## config.mk

```make
export PLATFORM = ihp-sg13g2
export DESIGN_NAME = icache_refill_unit
export DESIGN_NICKNAME = d
export VERILOG_FILES = /design/src/rtl/icache_refill_unit.sv
export SDC_FILE = /design/constraint.sdc
export NUM_CORES = 1
export LEC_CHECK = 0
export BUFFER_PORTS_ARGS = -buffer_cell sg13g2_buf_2
export CAP_MARGIN = 20
export CORE_MARGIN = 25
export CORE_UTILIZATION = 35
export DETAILED_ROUTE_END_ITERATION = 10
export SETUP_SLACK_MARGIN = 0.4
export SLEW_MARGIN = 5
export SYNTH_ARGS = -nofsm -noshare
export SYNTH_HDL_FRONTEND = slang
export SYNTH_SLANG_ARGS = --single-unit
```

## constraint.sdc

```tcl
create_clock -name clk_i -period 1.42 [get_ports clk_i]
set_input_delay 0.284 -clock clk_i [delete_from_list [all_inputs] [get_ports clk_i]]
set_output_delay 0.284 -clock clk_i [all_outputs]
set_load 0.05 [all_outputs]
```

## src/rtl/icache_refill_unit.sv

```systemverilog
// Instruction-cache refill engine: takes one miss, reads the whole line as
// sequential single-beat bus reads, then presents the assembled line.
module icache_refill_unit #(
    parameter int unsigned PLEN        = 32,
    parameter int unsigned LINE_WIDTH  = 256,
    parameter int unsigned BUS_WIDTH   = 32,
    parameter int unsigned WAY_WIDTH   = 2,
    parameter int unsigned INDEX_WIDTH = 6
) (
    input  logic                   clk_i,
    input  logic                   rst_ni,
    input  logic                   miss_req_valid_i,
    output logic                   miss_req_ready_o,
    input  logic [PLEN-1:0]        miss_req_paddr_i,
    input  logic [WAY_WIDTH-1:0]   miss_req_victim_way_i,
    input  logic [INDEX_WIDTH-1:0] miss_req_index_i,
    output logic                   mem_req_valid_o,
    input  logic                   mem_req_ready_i,
    output logic [PLEN-1:0]        mem_req_addr_o,
    input  logic                   mem_rsp_valid_i,
    input  logic [BUS_WIDTH-1:0]   mem_rsp_data_i,
    output logic                   refill_valid_o,
    input  logic                   refill_ready_i,
    output logic [PLEN-1:0]        refill_paddr_o,
    output logic [WAY_WIDTH-1:0]   refill_way_o,
    output logic [LINE_WIDTH-1:0]  refill_data_o,
    output logic                   busy_o
);

    localparam int unsigned BEATS = LINE_WIDTH / BUS_WIDTH;
    localparam int unsigned OFS   = $clog2(LINE_WIDTH / 8);
    localparam int unsigned BOFS  = $clog2(BUS_WIDTH / 8);
    localparam int unsigned CNT_W = (BEATS > 1) ? $clog2(BEATS) : 1;

    localparam logic [CNT_W-1:0] LAST_BEAT = CNT_W'(BEATS - 1);
    localparam logic [PLEN-1:0]  OFS_MASK  = PLEN'((64'd1 << OFS) - 64'd1);

    typedef enum logic [1:0] {
        ST_IDLE,
        ST_RD_REQ,
        ST_RD_WAIT,
        ST_REFILL
    } state_t;

    state_t                 r_state;
    state_t                 w_state_nxt;
    logic [PLEN-1:0]        r_base;
    logic [WAY_WIDTH-1:0]   r_way;
    logic [INDEX_WIDTH-1:0] r_index;
    logic [CNT_W-1:0]       r_beat;
    logic [LINE_WIDTH-1:0]  r_line;

    logic w_miss_hs;
    logic w_rsp_take;
    logic w_last_beat;
    logic w_unused_index;

    assign w_miss_hs   = miss_req_valid_i && (r_state == ST_IDLE);
    assign w_rsp_take  = mem_rsp_valid_i && (r_state == ST_RD_WAIT);
    assign w_last_beat = (r_beat == LAST_BEAT);

    // The set index is kept only so it can be probed while a refill is in flight.
    assign w_unused_index = ^r_index;

    always_ff @(posedge clk_i or negedge rst_ni) begin
        if (!rst_ni) begin
            r_state <= ST_IDLE;
        end else begin
            r_state <= w_state_nxt;
        end
    end

    always_comb begin
        w_state_nxt      = r_state;
        miss_req_ready_o = 1'b0;
        mem_req_valid_o  = 1'b0;
        refill_valid_o   = 1'b0;
        busy_o           = 1'b1;
        case (r_state)
            ST_IDLE: begin
                miss_req_ready_o = 1'b1;
                busy_o           = 1'b0;
                if (miss_req_valid_i) begin
                    w_state_nxt = ST_RD_REQ;
                end
            end
            ST_RD_REQ: begin
                mem_req_valid_o = 1'b1;
                if (mem_req_ready_i) begin
                    w_state_nxt = ST_RD_WAIT;
                end
            end
            ST_RD_WAIT: begin
                if (mem_rsp_valid_i) begin
                    w_state_nxt = w_last_beat ? ST_REFILL : ST_RD_REQ;
                end
            end
            ST_REFILL: begin
                refill_valid_o = 1'b1;
                if (refill_ready_i) begin
                    w_state_nxt = ST_IDLE;
                end
            end
            default: w_state_nxt = ST_IDLE;
        endcase
    end

    always_ff @(posedge clk_i or negedge rst_ni) begin
        if (!rst_ni) begin
            r_base  <= '0;
            r_way   <= '0;
            r_index <= '0;
            r_beat  <= '0;
            r_line  <= '0;
        end else begin
            if (w_miss_hs) begin
                r_base  <= miss_req_paddr_i & ~OFS_MASK;
                r_way   <= miss_req_victim_way_i;
                r_index <= miss_req_index_i;
                r_beat  <= '0;
            end
            // Only one read is outstanding, so the response always belongs to r_beat.
            if (w_rsp_take) begin
                r_line[r_beat*BUS_WIDTH +: BUS_WIDTH] <= mem_rsp_data_i;
                if (!w_last_beat) begin
                    r_beat <= r_beat + 1'b1;
                end
            end
        end
    end

    assign mem_req_addr_o = r_base + (PLEN'(r_beat) << BOFS);
    assign refill_paddr_o = r_base;
    assign refill_way_o   = r_way;
    assign refill_data_o  = r_line;

endmodule

```

==> metrics.txt, run 1 <==
Gate Count Post-Synth 723; CP endpoint kind flop; Critical Path Source Type flop; Metal2 WL 27300 um; part of the power in registers 47.5%; status finished, final reports clean; max-fanout violation count 0; Well Taps 0; f_max 838 MHz; Pint 0.0223 W; 1st-iter DRT viols 323; Logic pwr share 30.4%; Worst path slowest cell dfrbpq_2; average cell area after synthesis 29.1 um^2; leakage power 2170 nW; Sw Pwr 0.00960 W; setup_tns 0 ns; number of fillers in the final layout 3081; number of synthesized register bits 290; count of final hold-check violations 0; clock power share 22.1%; Unique masters post-synth 25; Total Die Area 87100 um^2; sequential fraction of the synthesis area 67.6%; routability cong. 0.575; final-report max-slew violation count 0; area of the multi-input gates 5660 um^2; Critical Path Fanout Max 8; post-layout util 49.9%; final WL 52400 um; total congestion overflow 0; Die Y 295 um; CP most frequent cell buf_16; total CTS buffers 46; Avg WL per Cell 42.3 um; antenna violations before repair 0; first-pass GRT wire length 71900 um; critical path's largest stage delay 0.20 ns; core box area 59100 um^2; # rows 64; H-tree depth 3; Slew HR 90.7%; RSZ-0062 raised after global routing yes; via-per-instance ratio 5.85; Cell Area, Synth 21000 um^2; First-pass DRT Iterations 4; port bufs 385; Buf+Inv Stages, Crit Path 4; Detail Placement HPWL 40100 um; worst-skew pair later-pin latency 0.31 ns; Area growth syn-to-layout 40.2%; root buffer cell buf_8; Seq. cell area 14200 um^2; CP top delay family buffers and inverters; PwrDens 1080 nW/um^2; Max Used Layer Metal4; worst-margin pin slew 0.233 ns; Worst Hold Class in -> reg; post-cts hold buffer count 0; Worst VDD drop 16.3 mV; Synth Flop Type dfrbpq_1; Clock Skew 0.0131 ns; final worst path period need 1.19 ns; worst path cell trace nand2b_2, buf_1, nor4_2, buf_2, buf_16, buf_16, mux2_1; num ports 404; required time of the critical path 1.60 ns; pin count of the biggest net entering global routing 9; vias in the first global route 8159; layout cell share with drive strength beyond 1 46.6%; synth warn 1; DIE WIDTH 295 um; CTS sink count 290; routed length on Metal4 666 um; CP arrival 1.37 ns; Antenna Cells 0; DR vias 7263; Sw Share 30.1%; Detail Route Antenna Nets 0; Starting Density 35.6%; Nets 1317; GRT Overall Usage 7.57%; MaxCap Viol Count 0; Crit Path Category reg -> reg; DRC violations left 0; setup violators final 0; Final Cycle Share 84.0%; Metal3 WL post-DR 24500 um; Final Total Pwr 0.0319 W; Reg clk slew, reported paths 0.03 ns; hold slack 0.175 ns; CTS tree done; Max clock buf depth 3
==> cells in the mapped netlist, drive strengths merged (2+ instances only) <==
cell / n / share of area (%)
and2: 3 / 0.13
nor4: 5 / 0.52
mux2: 285 / 25
buf: 101 / 5.4
nand2: 4 / 0.14
a21oi: 3 / 0.13
nand2b: 5 / 0.24
dfrbpq: 290 / 68
a21o: 2 / 0.12
or2: 3 / 0.13
nor2b: 5 / 0.22
inv: 4 / 0.10
o21ai: 4 / 0.17
nor3: 3 / 0.20
==> through the flow <==
step / instances / area (um^2) / setup WS (ns)
2_1_floorplan: 729 / 21300 / 0.162
3_3_place_gp: 1129 / 25000 / 0.0398
3_5_place_dp: 1129 / 25000 / 0.00996
4_1_cts: 1224 / 28600 / 0.286
5_1_grt: 1241 / 29500 / 0.143
6_report: 1241 / 29500 / 0.227
==> cells by family (layout without fill, tap and decap cells) <==
logic type | Yosys count | count (layout) | share of synthesized area (%)
AO/OA/AOI/OAI | 10 | 10 | 0.474
buffers and inverters | 105 | 617 | 5.55
flip-flops | 290 | 290 | 67.6
multiplexers | 285 | 285 | 24.6
other | 1 | 7 | 0.0345
AND/OR/NAND/NOR | 32 | 32 | 1.78
==> worst paths after layout <==
| kind | startpoint | end | slack, ns | depth (start not counted) |
|---|---|---|---|---|
| setup reg to reg | r_state[0] | refill_data_o[100] | 0.23 | 7 |
| hold / removal | miss_req_paddr_i[8] | refill_paddr_o[8] | 0.18 | 2 |
| setup / recovery | r_state[0] | refill_data_o[100] | 0.23 | 7 |
| max in group asynchronous | rst_ni | refill_data_o[203] | 0.65 | 3 |
| hold reg to reg | refill_data_o[201] | refill_data_o[201] | 0.31 | 1 |
| min in group asynchronous | rst_ni | refill_data_o[170] | 0.29 | 1 |
==> sequential cells by signal (all words and copies together), names as in the netlist <==
| name | count |
|---|---|
| refill_data_o | 256 |
| refill_paddr_o | 27 |
| r_beat | 3 |
| r_state | 2 |
| refill_way_o | 2 |
==> power by group through the flow <==
stage          combinational, W  sequential [W]  clock, W
2_1_floorplan           0.00277          0.0187         0
3_3_place_gp            0.00911          0.0152         0
3_5_place_dp            0.00917          0.0152         0
4_1_cts                 0.00961          0.0152   0.00713
5_1_grt                  0.0101          0.0154   0.00745
6_report                0.00969          0.0152   0.00706
==> placed cells by master (no fill, tap or decap), drive strengths merged <==
cell / Yosys / final
nand3: 1 / 1
nor2: 1 / 1
a21o: 2 / 2
nor2b: 5 / 5
nor3: 3 / 3
mux2: 285 / 285
tielo: 1 / 7
and2: 3 / 3
buf: 101 / 613
or4: 1 / 1
inv: 4 / 4
nand3b: 1 / 1
nand2b: 5 / 5
or2: 3 / 3
dfrbpq: 290 / 290
nor4: 5 / 5
a22oi: 1 / 1
a21oi: 3 / 3
nand2: 4 / 4
o21ai: 4 / 4
==> metal layers <==
layer | GRT usage (%) | vias up
Metal3 | 12.9 | 70
Metal4 | 0.0547 | 0
Metal2 | 17.8 | 3455
Metal1 | - | 3738
Metal5 | 0 | -
==> final cells by class <==
type,instances,area share (%)
Tie cell,7,0.172
Multi-Input combinational cell,327,19.2
Sequential cell,290,48.3
Timing Repair Buffer,563,25.2
Clock buffer,50,7.03
Inverter,4,0.117
==> worst reg2reg max path, stage delays in order (launching register included) <==
cell      delay [ns]
dfrbpq_2        0.20
nand2b_2        0.15
buf_1           0.10
nor4_2          0.14
buf_2           0.15
buf_16          0.09
buf_16          0.08
mux2_1          0.16
==> what timing repair did <==
| action | 4_1_cts | 5_1_grt |
|---|---|---|
| endpoints found under the setup margin | 284 | 273 |
| gates resized for setup | 109 | 61 |
| pin swaps | 10 | 5 |
| setup buffers | 45 | 17 |
| hold endpoints to repair | 0 | 0 |
No activity file was read; power rests on OpenSTA's default activity.
==> run 2: changes to the inputs <==
Clock period 1.42 ns to 1.1 ns, I/O delays scaled along.
==> run 2 against run 1 <==
The run now ends with setup timing unresolved; utilization up 11 points; flip-flop and latch count stayed put; via count is 12% higher; register-to-register slack got worse by 0.29 ns; count of clock-buffer cells in the layout unchanged; largest power group unchanged.
==> metrics.txt, run 2 (synthesized netlist as in run 1, its figures left out) <==
root buffer cell buf_8; Detail Placement HPWL 40600 um (+1.0%); Antenna Cells 0 (unchanged); Worst Min Path Start miss_req_paddr_i[5]; count of final hold-check violations 0 (unchanged); vias in the first global route 8567 (+5.0%); total CTS buffers 46 (unchanged); Sw Share 28.8% (-1.3 points); total congestion overflow 0 (unchanged); Final Total Pwr 0.0484 W (+52%); Avg WL per Cell 43.5 um (+2.9%); reg2reg setup slack -0.06 ns (-0.29 ns); DIE WIDTH 295 um (unchanged); Sw Pwr 0.0139 W (+45%); # rows 64 (unchanged); Final Cycle Share 105% (+21 points); Slew HR 90.4% (-0.29 points); H-tree depth 3 (unchanged); status complete, but fails checks; MaxCap Viol Count 0 (unchanged); design area 35800 um^2 (+22%); CP arrival 1.34 ns (-0.03 ns); routability cong. 0.587 (+2.2%); Detail Route Antenna Nets 0 (unchanged); Well Taps 0 (unchanged); CTS tree done; setup_tns -2.57 ns (-2.57 ns); Worst Hold Class in -> reg; Max clock buf depth 3 (unchanged); most frequent cells in the layout buf_8 (409), dfrbpq_2 (286), mux2_1 (285); Seq. cell area 14700 um^2 (+3.6%); setup violators final 146 (+146); port bufs 385 (unchanged); dpl cell area 25700 um^2 (+2.9%); First-pass DRT Iterations 4 (unchanged); Pint 0.0345 W (+55%); failing checks setup timing; pin count of the biggest net entering global routing 9 (unchanged); Reg clk slew, reported paths 0.03 ns (about the same); Finished Layout Cells 1406 (+13%); area of the multi-input gates 5660 um^2 (unchanged); CTS sink count 290 (unchanged); antenna violations before repair 0 (unchanged); via-per-instance ratio 5.79 (-1.1%); PwrDens 1350 nW/um^2 (+25%); worst-skew pair later-pin latency 0.32 ns (about the same); f_max 862 MHz (+2.9%); part of the power in registers 43.2% (-4.3 points); CP endpoint kind flop; Starting Density 35.6% (unchanged); layout cell share with drive strength beyond 1 62.7% (+16 points); final WL 61200 um (+17%); GRT Overall Usage 7.95% (+0.38 points); Area growth syn-to-layout 70.4%; clock power share 19.0% (-3.1 points); Total Die Area 87100 um^2 (unchanged); core box area 59100 um^2 (unchanged); Final WS setup -0.0597 ns (-0.286 ns); dpl cells 1142 (+1.2%); worst-margin pin slew 0.240 ns (+0.00736 ns); number of fillers in the final layout 2483 (-19%); Die Y 295 um (unchanged); hold slack 0.107 ns (-0.0677 ns); Worst VDD drop 15.5 mV (-5.1%); Nets 1482 (+13%); final worst path period need 1.16 ns (-0.0335 ns); num ports 404 (unchanged); Largest register FFs 256 (unchanged); first-pass GRT wire length 75800 um (+5.5%); leakage power 2000 nW (-7.6%); RSZ-0062 raised after global routing yes; max-fanout violation count 0 (unchanged); 1st-iter DRT viols 402 (+24%); required time of the critical path 1.28 ns (-0.32 ns); Critical Path Source Type flop; final-report max-slew violation count 0 (unchanged); crit path from r_state[1]; Crit Path Category reg -> reg; DRC violations left 0 (unchanged); Logic pwr share 37.8% (+7.4 points); commonest non-fill, non-tap cell in the layout buf_8; Reg-to-Reg Start r_state[1]; DR vias 8135 (+12%); Critical Path Fanout Max 7 (-1); Clock Skew 0.0142 ns (+0.00108 ns)
## run 2: cell count changes in the layout (fill, tap and decap cells not counted), sizes merged
cell	change
buf	+165
## run 2: path summary, 6_finish.rpt
check,to,cells after the start
setup / recovery,refill_paddr_o[12],8
hold / removal,refill_paddr_o[5],2
setup reg to reg,refill_paddr_o[12],8
hold reg to reg,refill_data_o[201],1
max in group asynchronous,refill_data_o[117],5
min in group asynchronous,refill_data_o[69],1
## run 2: what timing repair did
item,in CTS,in global routing
pin swaps,9,4
hold buffers,0,0
endpoints found under the setup margin,625,625
resized for setup,502,514
setup buffers,105,109
## run 2: layout make-up
cell class | count | area share, %
clock buffers | 50 | 5.78
inverters | 4 | 0.0962
tie cells | 7 | 0.142
flip-flops and latches | 290 | 41.1
multi-input cells | 327 | 15.8
repair buffers | 728 | 37.1
## run 2: per-stage QoR
step / util, % / setup WS [ns]
after floorplan: - / -0.158
after global placement: 43.5 / -0.166
after detailed placement: 43.6 / -0.173
after CTS: 54.1 / -0.0358
after global routing: 60.6 / -0.110
final: 60.6 / -0.0597
## run 2: critical path, cell delays in order (launching register included)
cell and delay [ns]:
dfrbpq_2 0.19, buf_8 0.08, or2_2 0.19, inv_8 0.05
buf_8 0.07, nand2_2 0.10, buf_2 0.12, buf_8 0.09
mux2_1 0.14
## run 2: metal layers
layer	routed length, um	vias to the layer above	GRT usage, %
Metal5	7	-	0
Metal1	-	4075	-
Metal4	644	2	0.119
Metal3	26300	77	13.3
Metal2	34300	3981	19.0
## run 2: power by group through the flow
stage | registers [W] | clock network [W] | logic [W]
finish | 0.0209 | 0.00919 | 0.0183
global placement | 0.0197 | 0 | 0.0119
CTS | 0.0202 | 0.00919 | 0.0151
global route | 0.0211 | 0.00963 | 0.0189
floorplan | 0.0243 | 0 | 0.00393
detailed placement | 0.0198 | 0 | 0.0120
==> run 3: changes to the inputs <==
Settings changed: PLACE_DENSITY_LB_ADDON set to 0.15.
==> run 3 against run 2 <==
The flow still finishes with violations (setup timing); die area unchanged; global-route usage decreased by 0.085 points; count of clock-buffer cells in the layout unchanged; power decreased by 0.50%; critical path depth unchanged; fmax increased by 1.7%; critical path type unchanged.
==> metrics.txt, run 3 (synthesized netlist as in run 1, its figures left out) <==
port bufs 385 (unchanged); # rows 64 (unchanged); setup violators final 33 (-77%); max-fanout violation count 0 (unchanged); design area 36100 um^2 (+0.80%); antenna violations before repair 0 (unchanged); Nets 1485 (+0.20%); DIE WIDTH 295 um (unchanged); Worst VDD drop 21.9 mV (+41%); Critical Path Fanout Max 8 (+1); worst-margin pin slew 0.233 ns (-0.00669 ns); via-per-instance ratio 5.46 (-5.7%); worst-skew pair later-pin latency 0.31 ns (about the same); DR vias 7690 (-5.5%); CTS tree done; Worst path slowest cell dfrbpq_2; final WL 57500 um (-6.0%); dpl cell area 25700 um^2 (about the same); DRC violations left 0 (unchanged); vias in the first global route 8469 (-1.1%); status complete, but fails checks; Max clock buf depth 3 (unchanged); MaxCap Viol Count 0 (unchanged); first-pass GRT wire length 74700 um (-1.5%); post-cts hold buffer count 0 (unchanged); pre-CTS WS -0.165 ns (+0.00798 ns); worst path cell trace nand2_2, buf_8, buf_1, nor4_2, buf_2, buf_16, buf_1, mux2_1; count of final hold-check violations 0 (unchanged); f_max 877 MHz (+1.7%); Well Taps 0 (unchanged); Largest register FFs 256 (unchanged); PwrDens 1330 nW/um^2 (-1.3%); total CTS buffers 46 (unchanged); First-pass DRT Iterations 4 (unchanged); Final WS setup -0.0408 ns (+0.0189 ns); most frequent cells in the layout buf_8 (377), dfrbpq_2 (289), mux2_1 (285); H-tree depth 3 (unchanged); final-report max-slew violation count 0 (unchanged); final worst path period need 1.14 ns (-0.0189 ns); Critical Path Source Type flop; Avg WL per Cell 40.8 um (-6.2%); GRT Overall Usage 7.87% (-0.085 points); pin count of the biggest net entering global routing 9 (unchanged); Starting Density 35.6% (unchanged); 1st-iter DRT viols 281 (-30%); Worst Hold Class in -> reg; total congestion overflow 0 (unchanged); Detail Placement HPWL 40400 um (-0.31%); Detail Route Antenna Nets 0 (unchanged); Antenna Cells 0 (unchanged); Die Y 295 um (unchanged); Final Total Pwr 0.0482 W (-0.50%); root buffer cell buf_8; Clock Skew 0.00772 ns (-0.00647 ns); Area growth syn-to-layout 71.8%; Slew HR 90.7% (+0.27 points); CP most frequent cell buf_1; leakage power 1970 nW (-1.9%); commonest non-fill, non-tap cell in the layout buf_8; Buf+Inv Stages, Crit Path 5 (unchanged); routability cong. 0.598 (+1.9%); required time of the critical path 1.28 ns (about the same); CP arrival 1.32 ns (-0.02 ns); Crit Path Category reg -> reg; num ports 404 (unchanged); Final Cycle Share 104% (-1.7 points); Total Die Area 87100 um^2 (unchanged); RSZ-0062 raised after global routing yes; layout cell share with drive strength beyond 1 61.8% (-0.84 points); core box area 59100 um^2 (unchanged); Reg clk slew, reported paths 0.03 ns (about the same); failing checks setup timing; critical path's largest stage delay 0.20 ns (about the same); CP endpoint kind flop; CTS sink count 290 (unchanged); CP top delay family buffers and inverters
## run 3: changes by cell type in the layout (fill, tap and decap cells not counted), sizes merged
cell	delta
buf	+3
## run 3: metal layers
metal   global-route usage (%)  up-vias  routed length [um]
Metal2                    17.9     3577               31100
Metal3                    13.9       28               26200
Metal4                       0        0                 204
Metal1                       -     4085                   -
Metal5                       0        -                   0
## run 3: final timing paths
path                                       from                 end  slack (ns)  cells after the start
setup / recovery                     r_state[1]   refill_data_o[98]       -0.04                      8
hold / removal             miss_req_paddr_i[23]  refill_paddr_o[23]        0.11                      2
setup reg to reg                     r_state[1]   refill_data_o[98]       -0.04                      8
hold reg to reg              refill_data_o[232]  refill_data_o[232]        0.32                      1
max in group asynchronous                rst_ni   refill_data_o[51]        0.34                      5
min in group asynchronous                rst_ni   refill_data_o[67]        0.19                      1
## run 3: layout make-up
class | count | area, um^2
inverters | 4 | 36.3
fillers | 2613 | 23000
flip-flops and latches | 290 | 14700
clock buffers | 50 | 2070
multi-input cells | 327 | 5660
tie cells | 7 | 50.8
repair buffers | 731 | 13600
## run 3: what timing repair did
item | CTS | global route
resized for setup | 499 | 531
setup buffers | 102 | 112
setup endpoints to repair | 617 | 617
pin swaps | 10 | 7
## run 3: where the power goes
part	internal [W]	total, W	switching, W
Sequential	0.0190	0.0209	0.00188
Clock	0.00599	0.00913	0.00313
Combinational	0.00958	0.0182	0.00859
Total	0.0346	0.0482	0.0136
## run 3: per-stage QoR
step | util [%] | hold WS (ns) | setup TNS (ns) | instances
CTS | 54.1 | 0.0692 | -0.492 | 1297
floorplan | - | 0.317 | -23.04 | 729
global route | 61.1 | 0.0607 | -8.92 | 1409
global placement | 43.5 | 0.308 | -21.70 | 1144
finish | 61.1 | 0.106 | -0.539 | 1409
detailed placement | 43.6 | 0.308 | -22.77 | 1145
